`src/rtl/bus_result_monitor.sv`:
```
// bus_result_monitor: snoops CPU writes to a result address and a done address,
// enforces a run timeout and holds a sticky pass/fail verdict for a directed test.
module bus_result_monitor #(
  parameter logic [15:0] RESULT_ADDR    = 16'h0071,
  parameter logic [15:0] DONE_ADDR      = 16'h0072,
  parameter logic [7:0]  EXPECT         = 8'hFF,
  parameter int unsigned TIMEOUT_CYCLES = 140
) (
  input  logic        ph2,
  input  logic        reset,
  input  logic        start,
  input  logic [15:0] mem_adr,
  input  logic [7:0]  mem_data,
  input  logic        mem_we,
  output logic        done,
  output logic        pass,
  output logic        timed_out,
  output logic [7:0]  result_val,
  output logic        result_seen,
  output logic [7:0]  wr_count,
  output logic [15:0] cycle_count
);

  // Value cycle_count holds during the last RUN cycle before a forced finish.
  localparam logic [15:0] LAST_CYCLE = 16'(TIMEOUT_CYCLES - 1);

  typedef enum logic [1:0] {
    ST_IDLE,
    ST_RUN,
    ST_PASS,
    ST_FAIL
  } state_t;

  state_t      state_q, state_d;
  logic        done_q, done_d;
  logic        pass_q, pass_d;
  logic        timed_out_q, timed_out_d;
  logic [7:0]  result_val_q, result_val_d;
  logic        result_seen_q, result_seen_d;
  logic [7:0]  wr_count_q, wr_count_d;
  logic [15:0] cycle_count_q, cycle_count_d;

  logic       hit_r;
  logic       hit_d;
  logic       to_hit;
  logic       finish;
  logic       seen_next;
  logic [7:0] val_next;
  logic       pass_cond;

  // Bus decode and the post-update view the verdict is judged on, so a result
  // write landing on the finishing cycle still counts.
  always_comb begin
    hit_r     = mem_we & (mem_adr == RESULT_ADDR);
    hit_d     = mem_we & (mem_adr == DONE_ADDR);
    to_hit    = (cycle_count_q == LAST_CYCLE) & ~hit_d;
    finish    = hit_d | to_hit;
    seen_next = result_seen_q | hit_r;
    val_next  = hit_r ? mem_data : result_val_q;
    pass_cond = seen_next & (val_next == EXPECT);
  end

  // Next-state and counter logic; start wins over everything except reset and
  // discards any bus hit in the same cycle.
  always_comb begin
    state_d       = state_q;
    done_d        = done_q;
    pass_d        = pass_q;
    timed_out_d   = timed_out_q;
    result_val_d  = result_val_q;
    result_seen_d = result_seen_q;
    wr_count_d    = wr_count_q;
    cycle_count_d = cycle_count_q;

    if (start) begin
      state_d       = ST_RUN;
      done_d        = 1'b0;
      pass_d        = 1'b0;
      timed_out_d   = 1'b0;
      result_val_d  = 8'h00;
      result_seen_d = 1'b0;
      wr_count_d    = 8'h00;
      cycle_count_d = 16'h0000;
    end else begin
      case (state_q)
        ST_RUN: begin
          if (cycle_count_q != 16'hFFFF) begin
            cycle_count_d = cycle_count_q + 16'd1;
          end
          if (hit_r) begin
            result_val_d  = mem_data;
            result_seen_d = 1'b1;
            if (wr_count_q != 8'hFF) begin
              wr_count_d = wr_count_q + 8'd1;
            end
          end
          if (finish) begin
            state_d     = pass_cond ? ST_PASS : ST_FAIL;
            done_d      = 1'b1;
            pass_d      = pass_cond;
            timed_out_d = to_hit;
          end
        end
        default: ;
      endcase
    end
  end

  // State and output registers with synchronous reset.
  always_ff @(posedge ph2) begin
    if (reset) begin
      state_q       <= ST_IDLE;
      done_q        <= 1'b0;
      pass_q        <= 1'b0;
      timed_out_q   <= 1'b0;
      result_val_q  <= 8'h00;
      result_seen_q <= 1'b0;
      wr_count_q    <= 8'h00;
      cycle_count_q <= 16'h0000;
    end else begin
      state_q       <= state_d;
      done_q        <= done_d;
      pass_q        <= pass_d;
      timed_out_q   <= timed_out_d;
      result_val_q  <= result_val_d;
      result_seen_q <= result_seen_d;
      wr_count_q    <= wr_count_d;
      cycle_count_q <= cycle_count_d;
    end
  end

  assign done        = done_q;
  assign pass        = pass_q;
  assign timed_out   = timed_out_q;
  assign result_val  = result_val_q;
  assign result_seen = result_seen_q;
  assign wr_count    = wr_count_q;
  assign cycle_count = cycle_count_q;

endmodule

```
`config.mk`:
```
export PLATFORM = asap7
export DESIGN_NAME = bus_result_monitor
export DESIGN_NICKNAME = d
export VERILOG_FILES = /design/src/rtl/bus_result_monitor.sv
export SDC_FILE = /design/constraint.sdc
export NUM_CORES = 1
export LEC_CHECK = 0
export BUFFER_PORTS_ARGS = -buffer_cell BUFx2_ASAP7_75t_R
export CORE_ASPECT_RATIO = 0.75
export CORE_MARGIN = 2
export CORE_UTILIZATION = 50
export CORNER = TC
export DETAILED_ROUTE_END_ITERATION = 12
export GPL_TIMING_DRIVEN = 0
export PLACE_DENSITY_LB_ADDON = 0.2
export SYNTH_ARGS = -nofsm -noshare
export SYNTH_HDL_FRONTEND = slang
export SYNTH_SLANG_ARGS = --single-unit
```
`constraint.sdc`:
```
# times in ps, capacitances in fF
create_clock -name ph2 -period 330 [get_ports ph2]
set_input_delay 16.5 -clock ph2 [delete_from_list [all_inputs] [get_ports ph2]]
set_output_delay 16.5 -clock ph2 [all_outputs]
set_load 10 [all_outputs]
```
; Yosys cells after proc, flatten, opt, wreduce, memory -nomap -nowiden
; Cells that the tools add are included.
[totals]
regBits = 38
inputBits = 28
output_inout_bits = 36
elab_cells = 38
[op_classes]
addsub = 2
n_eq_ne = 7
mux = 5
bitwise_logic = 7
reduce_logical = 8
[op_table]
columns = cell, count
row1 = $eq 16x7->1 const B, 2
row2 = $add 16x1->16 const B, 1
row3 = $eq 16x8->1 const B, 1
row4 = $ne 16x16->1 const B, 1
row5 = $add 8x1->8 const B, 1
row6 = $eq 8x8->1 const B, 1
row7 = $mux 8, 1
row8 = $ne 8x8->1 const B, 1
row9 = $reduce_and 2->1, 4
row10 = $and 1x1->1, 4
row11 = $mux 1, 4
row12 = $reduce_bool 2->1, 2
row13 = $reduce_and 3->1, 1
row14 = $eq 2x1->1 const B, 1
row15 = $or 1x1->1, 2
row16 = $reduce_or 2->1, 1
row17 = $not 1->1, 1

; Longest topological paths before layout
; Gate-level depths: netlist (run 1).
[logic_depth]
ltp_word = 9
depth_mapped = 7
mapped_depth_nobuf = 5

; Worst setup path before layout (run 1)
; OpenSTA, ideal clock, no wires.
[synth_timing]
path_kind = register -> register
start = register, netlist name done
end = register cycle_count_q[14] (netlist: cycle_count[14])
setup_time_ps = 17.4
t_arrival_ps = 279.1
required_ps = 312.6
path_slack_ps = 33.6
path_stages_with_launch = 6
path_buffers = 0
period_less_slack_ps = 296.4
cell_sequence = DFFHQNx1 INVx1 OR4x1 OR5x1 XNOR2x2 AND2x2
[synth_rtl]
columns = item, line_no
row1 = end signal: assignment, 128  ; cycle_count_q <= cycle_count_d;
row2 = end: declaration, 41  ; logic [15:0] cycle_count_q, cycle_count_d;

; Worst setup path after layout (run 1)
[layout_timing]
start = register cycle_count_q[2] (netlist: cycle_count[2])
end = register cycle_count_q[14] (netlist: cycle_count[14])
[layout_between]
elab_chain_cells = 2
word_cells_on_any_way = 3
classes_between = 1 x add/sub / 1 x eq/ne / 1 x reduce/logical
[layout_rtl]
columns = item
row1 = branches (longest 2 deep; another with $add 16x1->16)
; Parallel ways; which one is timed is not known.
; A chain may end at the register's enable or synchronous reset.

==> results of run 1 <==
-- flip-flops by register name (all words and copies together), names as in the netlist --
register,count
wr_count,8
result_val,8
pass,1
cycle_count,16
result_seen,1
done,1
state_q,1
timed_out,1
-- cells in the final DEF (no fill, tap or decap) --
master | synthesis | routed
AND2x2 | 14 | 14
AND3x1 | 15 | 15
AND3x2 | 1 | 1
AND4x1 | 7 | 7
AND5x1 | 3 | 3
AO21x1 | 7 | 7
AO31x2 | 1 | 1
AOI21x1 | 3 | 3
BUFx12f | 1 | 1
BUFx2 | 5 | 77
BUFx3 | 1 | 1
BUFx4f | 0 | 1
BUFx6f | 1 | 1
DFFHQNx1 | 37 | 37
INVx1 | 55 | 55
NAND2x1 | 12 | 12
NAND3x1 | 1 | 1
NOR2x1 | 13 | 13
NOR3x1 | 7 | 7
NOR3x2 | 1 | 1
OA211x2 | 1 | 1
OA21x2 | 13 | 13
OA31x2 | 3 | 3
OAI21x1 | 4 | 4
OAI22x1 | 2 | 2
OR2x2 | 7 | 7
OR3x1 | 17 | 17
OR4x1 | 17 | 17
OR5x1 | 6 | 6
XNOR2x2 | 5 | 5
-- final timing paths --
path	from	end	slack [ps]	depth (start not counted)
max	cycle_count[2]$_SDFFE_PP0P_	cycle_count[14]$_SDFFE_PP0P_	33	6
min	mem_data[3]	result_val[3]$_SDFFE_PP0P_	0.9	4
max reg2reg	cycle_count[2]$_SDFFE_PP0P_	cycle_count[14]$_SDFFE_PP0P_	33	6
min reg2reg	cycle_count[15]$_SDFFE_PP0P_	cycle_count[15]$_SDFFE_PP0P_	56	1
-- layout make-up --
| type | instances | share of cell area [%] |
|---|---|---|
| plain buffers | 8 | 2.28 |
| clock buffers | 7 | 1.47 |
| inverters | 55 | 6.39 |
| multi-input cells | 160 | 44.7 |
| flip-flops and latches | 37 | 28.6 |
| well taps | 48 | 3.72 |
| repair buffers | 66 | 12.8 |
-- power by group through the flow --
stage	clock, mW	sequential (mW)	combinational, mW
final	0.0660	0.133	0.0196
after global routing	0.0699	0.133	0.0206
after detailed placement	0	0.139	0.0192
after floorplan	0	0.139	0.0104
after CTS	0.0664	0.133	0.0195
after global placement	0	0.139	0.0190
-- metrics by stage --
stage               setup WS (ps)  utilization (%)  std cells  total power [mW]
floorplan                    33.6                -        260             0.149
global placement             39.7             63.1        371             0.158
detailed placement           38.1             63.1        371             0.158
CTS                          34.5             64.3        380             0.219
global route                 26.9             64.5        381             0.223
finish                       33.1             64.5        381             0.218
-- metal layers --
metal  track usage (%)  part of all wire (%)  up-vias
M7                   0                     0        -
M3                10.6                    41      130
M6                   0                     0        0
M1                   -                     -     1018
M5                2.18                   5.5        0
M2                13.2                    42     1261
M4                3.46                    11       41
-- worst max-delay path, delay by kind of cell (launching register included) --
kind / cells / cell delay [ps]
DFF: 1 / 71
xor gates and xnor gates: 1 / 32
and+or+nand+nor: 4 / 152
buffers and inverters: 1 / 27
-- cells by family (layout without fill, tap and decap cells) --
group / count (synthesis) / in the layout / synth area share (%)
XOR/XNOR: 5 / 5 / 2.59
AND/OR/NAND/NOR: 121 / 121 / 38.8
AO/OA/AOI/OAI: 34 / 34 / 13.1
flip-flops: 37 / 37 / 34.9
buffers and inverters: 63 / 136 / 10.6
-- repair_timing --
action | 4_1_cts | 5_1_grt
endpoints found under the hold margin | 2 | 1
setup buffers | 0 | 0
hold buffers | 2 | 1
==> flow_summary.ini, run 1 <==
[clock_network]
clock_latency_ps = 52
cts_buffers = 5
cts_tree = built
cts-htree-levels = 2
clk_path_buf_depth = 2
clkTransAtPathRegs_ps = 34
cts-resized-gates = 0
cts_root_buf = BUFx2
cts_sinks = 37

[route]
drc = 0
routedWlPerCell_um = 1.81
ant_nets = 0
wl_m4_um = 78
m2_length_um = 287
routed_wl_um = 690
num_vias = 2450
wl_m3_um = 285
via_per_inst = 6.43
drtPass1Iterations = 2
initialDrtViolationCount = 60

[synthesis]
yosysTopAreaCellShare_pct = 34.9
synth.area.top_cells = DFFHQNx1 (35%), INVx1 (7.8%), OR4x1 (5.6%)
ys_warn_count = 1
synth_seq_cells = 37
async_flop_share_pct = 0
syn-num-nets = 288
synthDistinctLibCells = 29
synth.top_cells.by_count = INVx1 (55), DFFHQNx1 (37), OR3x1 (17), OR4x1 (17), AND3x1 (15)
avgSynthCellArea_um2 = 0.119
synth_seq_area_share_pct = 34.9
yosys.area.top_type = DFFHQNx1
syn_area_um2 = 30.9
synth_ff_type = DFFHQNx1
yosysMostFrequentCell = INVx1
synthCells = 260

[cells_and_area]
fill_cells = 354
nNetsFinal = 361
final_area_um2 = 37.7
multiInputGateArea_um2 = 16.9
regArea_um2 = 10.8
drive_gt1_share_pct = 38.1
antenna_cells = 0
area_delta_synth_final_pct = 21.9

[global_routing]
grt_max_degree = 11
grt_first_pass_wirelength_mm = 1.08
grtUsageTotal_pct = 6.00
grt_pass1_vias = 2283
grt_overflow = 0

[sta]
slew_headroom_pct = 69.0
hold_ws_ps = 0.876
grt_setup_unrepaired = no
finalSetupViolCount = 0
max_freq_ghz = 3.37
finalSetupTns_ps = 0
finalClockSkew_ps = 4.71
worstMarginPinSlew_ps = 99.2
fin_crit_sh_pct = 90.0
min_period_ps = 297
maxSlewViolCount = 0
hold_violations = 0

[pwr]
powerDensity_nw_per_um2 = 5790
internal_power_mw = 0.165
clkPwrFrac_pct = 30.2
ir_drop_uv = 2040
comb_power_share_pct = 9.0
net-switching-power_mw = 0.0535
p_leak_nw = 35.6
pwr-share-seq_pct = 60.8
sw_frac_of_total_pct = 24.5

[floorplan]
num_rows = 24
core_area_um2 = 58.4
fp.dieArea_um2 = 141
die-width_um = 13.1
die_y_um = 10.8
initial_core_util_pct = 52.9
io_pins = 64

[status]
status = complete, no violations

[placed_design]
place.gp.congestion = 0.537
placed_cell_area_um2 = 36.9
port-buffer-count = 63
dp_hpwl_um = 566

[job]
cap_violations = 0

[setup_path]
worstPathRequired_ps = 370
critPathMaxStageDelay_ps = 71
worstSetupPathType = flip-flop to flip-flop
slowest_stage = DFFHQNx1
critPathCaptureType = flip-flop
cp_cell_sequence = OR4x1 > OR2x2 > BUFx2 > OR5x1 > XNOR2x2 > AND2x2
cp_data_arrival_time_ps = 337
critPathMaxFanout = 8
cp-start-kind = flip-flop

[hold_path]
hold_path.class = primary input to flip-flop
(Power assumes the default switching activity.)
==> inputs of run 2 (changes only) <==
--- a/config.mk
+++ b/config.mk
@@ -13,6 +13,8 @@
 export DETAILED_ROUTE_END_ITERATION = 12
 export GPL_TIMING_DRIVEN = 0
 export PLACE_DENSITY_LB_ADDON = 0.2
+export RECOVER_POWER = 50
+export SKIP_LAST_GASP = 1
 export SYNTH_ARGS = -nofsm -noshare
 export SYNTH_HDL_FRONTEND = slang
 export SYNTH_SLANG_ARGS = --single-unit
==> constraint.sdc (replaced) <==
# times in ps, capacitances in fF
create_clock -name ph2 -period 330 [get_ports ph2]
set_input_delay 0 -clock ph2 [delete_from_list [all_inputs] [get_ports ph2]]
set_output_delay 0 -clock ph2 [all_outputs]
set_load 10 [all_outputs]
==> run 2 against run 1 <==
  * Final cell count up 2.6%
  * Wire length up 2.0%
  * Fmax about the same
  * Non-clock buffer count up 10
  * Sequential share of layout area down 0.54 points
  * Highest routed layer unchanged
  * Die area unchanged
  * Combinational power up 9.7%
==> flow_summary.ini, run 2 (same netlist as run 1, synthesis figures left out) <==
[status]
status = complete, no violations

[setup_path]
r2r_end = cycle_count[14]$_SDFFE_PP0P_
worstSetupPathType = flip-flop to flip-flop
critPathCaptureType = flip-flop
r2r_start = cycle_count[2]$_SDFFE_PP0P_
crit_path_end = cycle_count[14]$_SDFFE_PP0P_
crit_start = cycle_count[2]$_SDFFE_PP0P_
cp-start-kind = flip-flop
r2r_cells = 6
worstPathRequired_ps = 370
cp_data_arrival_time_ps = 337
rrSetupSlack_ps = 33
critPathMaxFanout = 8

[cells_and_area]
fill_cells = 346
antenna_cells = 0
area_delta_synth_final_pct = 24.2
drive_gt1_share_pct = 39.9
final_common_cell = BUFx2
nNetsFinal = 371
mostFrequentLayoutCells = BUFx2 (87), INVx1 (55), DFFHQNx1 (37), OR3x1 (17), OR4x1 (17)
multiInputGateArea_um2 = 16.9
regArea_um2 = 10.8
largest_reg_flops = 16
final_area_um2 = 38.4

[global_routing]
grtUsageTotal_pct = 6.11
grt_first_pass_wirelength_mm = 1.10
grt_pass1_vias = 2339
grt_overflow = 0
grt_max_degree = 11

[floorplan]
die_y_um = 10.8
num_rows = 24
io_pins = 64
core_area_um2 = 58.4
fp.dieArea_um2 = 141
die-width_um = 13.1
initial_core_util_pct = 52.9

[clock_network]
cts-htree-levels = 2
cts_root_buf = BUFx2
cts-resized-gates = 0
clkTransAtPathRegs_ps = 34
clock_latency_ps = 52
cts_tree = built
cts_buffers = 5
clk_path_buf_depth = 2
cts_sinks = 37

[sta]
fin_crit_sh_pct = 90.0
max_freq_ghz = 3.37
finalSetupViolCount = 0
finalSetupTns_ps = 0
maxSlewViolCount = 0
grt_setup_unrepaired = no
min_period_ps = 297
finalClockSkew_ps = 4.82
worstMarginPinSlew_ps = 99.8
slew_headroom_pct = 68.8
hold_violations = 0

[placed_design]
place.gp.congestion = 0.537
dp_hpwl_um = 566
placed_cell_area_um2 = 36.9
port-buffer-count = 63

[route]
drtPass1Iterations = 2
via_per_inst = 6.41
wl_m3_um = 297
ant_nets = 0
m2_length_um = 287
routed_wl_um = 704
routedWlPerCell_um = 1.80
num_vias = 2505
wl_m4_um = 80
initialDrtViolationCount = 61
drc = 0

[job]
cap_violations = 0

[pwr]
p_leak_nw = 36.3
ir_drop_uv = 2030
power_mw = 0.220
powerDensity_nw_per_um2 = 5730

[hold_path]
hold_path.class = primary input to flip-flop
## run 2: worst min-delay path by stage
| stage | start | to | slack [ps] | cells after the start |
|---|---|---|---|---|
| 2_1_floorplan | start | pass$_SDFFE_PP0P_ | 12 | 2 |
| 3_3_place_gp | reset | pass$_SDFFE_PP0P_ | 35 | 3 |
| 3_5_place_dp | reset | pass$_SDFFE_PP0P_ | 34 | 3 |
| 4_1_cts | mem_data[3] | result_val[3]$_SDFFE_PP0P_ | 0.9 | 5 |
| 5_1_grt | mem_data[5] | result_val[5]$_SDFFE_PP0P_ | 1 | 5 |
| 6_report | mem_data[5] | result_val[5]$_SDFFE_PP0P_ | 1 | 5 |
## run 2: stage by stage
step	hold slack [ps]	cells	setup slack (ps)	utilization, %
2_1_floorplan	12.1	260	33.6	-
3_3_place_gp	35.3	371	39.7	63.1
3_5_place_dp	34.3	371	38.1	63.1
4_1_cts	0.853	391	34.5	65.7
5_1_grt	1.07	391	26.9	65.7
6_report	1.29	391	33.0	65.7
## run 2: power by group
part | leakage, nW | internal, mW | total, mW | switching (mW)
combinational | 27.7 | 0.0102 | 0.0215 | 0.0113
sequential | 8.10 | 0.132 | 0.133 | 0.000734
clock | 0.546 | 0.0240 | 0.0657 | 0.0417
## run 2: layout make-up
cell class,count,share of cell area (%)
Sequential cell,37,28.1
Multi-Input combinational cell,160,43.9
Buffer,8,2.24
Clock buffer,7,1.44
Timing Repair Buffer,76,14.4
Inverter,55,6.26
Tap cell,48,3.64
## run 2: critical path: stages, from the launching register on
cell and delay [ps]:
DFFHQNx1 72, OR4x1 54, OR2x2 27, BUFx2 27, OR5x1 52, XNOR2x2 32
AND2x2 19
## run 2: timing repair
| item | 4_1_cts | 5_1_grt |
|---|---|---|
| setup buffers | 0 | 0 |
| hold buffers | 13 | 0 |
| endpoints found under the hold margin | 11 | 0 |
## run 2: routing by layer
metal	track usage, %	up-vias	part of all wire (%)
M1	-	1038	-
M2	13.3	1285	41
M3	10.8	137	42
M4	3.49	45	11
M5	2.27	0	5.5
M6	0	0	0
M7	0	-	0
==> inputs of run 3 (changes only) <==
--- a/config.mk
+++ b/config.mk
@@ -5,6 +5,7 @@
 export SDC_FILE = /design/constraint.sdc
 export NUM_CORES = 1
 export LEC_CHECK = 0
+export ABC_AREA = 1
 export BUFFER_PORTS_ARGS = -buffer_cell BUFx2_ASAP7_75t_R
 export CORE_ASPECT_RATIO = 0.75
 export CORE_MARGIN = 2
==> run 3 against run 2 <==
  * Non-clock buffer count grew 17
  * Die area grew 8.8%
  * Global-route usage is essentially flat
  * Hold slack gained 13 ps
  * Fmax grew 0.47%
  * Worst setup slack gained 1.4 ps
  * Critical endpoint is now cycle_count[13]$_SDFFE_PP0P_
  * Largest cell class unchanged
  * Largest power group unchanged
==> flow_summary.ini, run 3 <==
[status]
status = complete, no violations

[synthesis]
synthDistinctLibCells = 25
yosys.area.top_type = DFFHQNx1
synth_seq_area_share_pct = 30.8
syn-num-nets = 315
synth.top_cells.by_count = INVx1 (49), DFFHQNx1 (37), NOR2x1 (33)
synth_seq_cells = 37
yosysTopAreaCellShare_pct = 30.8
syn_area_um2 = 35.1
synth.area.top_cells = DFFHQNx1 (31%), AOI21x1 (8.3%), NOR2x1 (8.2%)
yosysMostFrequentCell = INVx1
avgSynthCellArea_um2 = 0.122
synth_ff_type = DFFHQNx1
ys_warn_count = 1
async_flop_share_pct = 0
synthCells = 287

[route]
routed_wl_um = 777
num_vias = 2726
via_per_inst = 6.20
initialDrtViolationCount = 53
ant_nets = 0
dr.max_layer_used = M5
wl_m3_um = 337
routedWlPerCell_um = 1.77
m2_length_um = 325
wl_m4_um = 79
drc = 0
drtPass1Iterations = 3

[hold_path]
hold_path.class = primary input to flip-flop

[clock_network]
cts_buffers = 5
clkTransAtPathRegs_ps = 40
cts_sinks = 37
cts_root_buf = BUFx2
clk_path_buf_depth = 2
post-cts-setup-buffer-count = 0
postCtsHoldBufs = 30
cts-htree-levels = 2
cts-resized-gates = 0
cts_tree = built
clock_latency_ps = 55

[pwr]
p_leak_nw = 40.7
ir_drop_uv = 3740
comb_power_share_pct = 9.6
sw_frac_of_total_pct = 22.5
internal_power_mw = 0.223
powerDensity_nw_per_um2 = 6440
pwr-share-seq_pct = 46.1
net-switching-power_mw = 0.0646
clkPwrFrac_pct = 44.3

[sta]
min_period_ps = 296
grt_setup_unrepaired = no
max_freq_ghz = 3.38
worstMarginPinSlew_ps = 80.0
maxSlewViolCount = 0
hold_violations = 0
finalSetupTns_ps = 0
slew_headroom_pct = 75.0
finalClockSkew_ps = 5.08
finalSetupViolCount = 0
fin_crit_sh_pct = 89.6

[placed_design]
place.gp.congestion = 0.564
port-buffer-count = 63
dp_hpwl_um = 592

[global_routing]
grt_pass1_vias = 2537
grt_first_pass_wirelength_mm = 1.21
grt_overflow = 0
grt_max_degree = 13
grtUsageTotal_pct = 6.13

[cells_and_area]
area_delta_synth_final_pct = 27.2
drive_gt1_share_pct = 40.2
mostFrequentLayoutCells = BUFx2 (104), INVx1 (53), DFFHQNx1 (37), NOR2x1 (33), NAND2x1 (26)
final_common_cell = BUFx2
nNetsFinal = 415
largest_reg_flops = 16
fin_util_pct = 66.1
antenna_cells = 0

[setup_path]
cpMostUsedCell = NOR2x2
critPathMaxFanout = 10
critPathCaptureType = flip-flop
slowest_stage = DFFHQNx1
cp-start-kind = flip-flop
worstSetupPathType = flip-flop to flip-flop
path_buf_inv = 1
critPathMaxStageDelay_ps = 74
worstPathRequired_ps = 370
worst_path_dominant_cell_family = simple AND/OR/NAND/NOR gates
cp_data_arrival_time_ps = 335
cp_cell_sequence = NOR2x2 > NAND2x2 > NOR2x2 > NAND3x2 > NOR2x2 > AOI21x1 > BUFx6f > OAI21x1 > AOI21x1

[floorplan]
core_area_um2 = 67.5
io_pins = 64
fp.dieArea_um2 = 154
num_rows = 26
die_y_um = 11.3
die-width_um = 13.7
initial_core_util_pct = 52.0

[job]
cap_violations = 0
==> run 3: kinds of logic after synthesis <==
family | count (synthesis) | synth area share (%)
buffers and inverters | 62 | 9.14
DFF | 37 | 30.8
and+or+nand+nor | 108 | 33.5
AOI/OAI and AO/OA | 69 | 21.6
xor gates and xnor gates | 11 | 5.03
==> run 3: final cells by class <==
class / count / area [µm²]
fillers: 359 / 22.8
clock buffers: 8 / 1.31
repair buffers: 93 / 6.78
flip-flops and latches: 37 / 10.8
plain buffers: 8 / 0.773
multi-input cells: 188 / 21.1
well taps: 52 / 1.52
inverters: 54 / 2.38
==> run 3: power by group through the flow <==
stage	Clock, mW	Combinational (mW)	Sequential [mW]
after CTS	0.128	0.0275	0.132
after global placement	0	0.0229	0.138
after floorplan	0	0.0144	0.138
after global routing	0.132	0.0288	0.132
after detailed placement	0	0.0230	0.139
final	0.127	0.0277	0.132
==> run 3: path summary, 6_finish.rpt <==
| path | start | to | slack [ps] | depth (start not counted) |
|---|---|---|---|---|
| setup / recovery | cycle_count[0]$_SDFFE_PP0P_ | cycle_count[13]$_SDFFE_PP0P_ | 34 | 9 |
| hold / removal | mem_data[2] | result_val[2]$_SDFFE_PP0P_ | 15 | 5 |
| setup reg to reg | cycle_count[0]$_SDFFE_PP0P_ | cycle_count[13]$_SDFFE_PP0P_ | 34 | 9 |
| hold reg to reg | done$_SDFFE_PP0P_ | done$_SDFFE_PP0P_ | 52 | 1 |
==> run 3: per-layer routing <==
metal	GRT usage [%]	vias up
M1	-	1109
M2	14.5	1418
M3	11.1	164
M4	2.49	35
M5	1.80	0
M6	0	0
M7	0	-
==> run 3: worst reg2reg max path, delay by kind of cell, from the launching register on <==
family	cells	stage delay, ps
simple gates	5	127
buf+inv	1	29
compound gates	3	50
flops	1	74
==> run 3: metrics by stage <==
step | worst slack (ps) | std cells | power, mW | cell area, µm² | hold slack (ps)
after detailed placement | 41.3 | 402 | 0.162 | 41.2 | 14.7
after CTS | 34.7 | 440 | 0.288 | 44.7 | 13.3
final | 34.4 | 440 | 0.287 | 44.6 | 14.7
after global placement | 43.0 | 402 | 0.161 | 41.2 | 14.8
after floorplan | 43.5 | 287 | 0.153 | 35.1 | -5.29
after global routing | 22.9 | 440 | 0.293 | 44.6 | 12.6
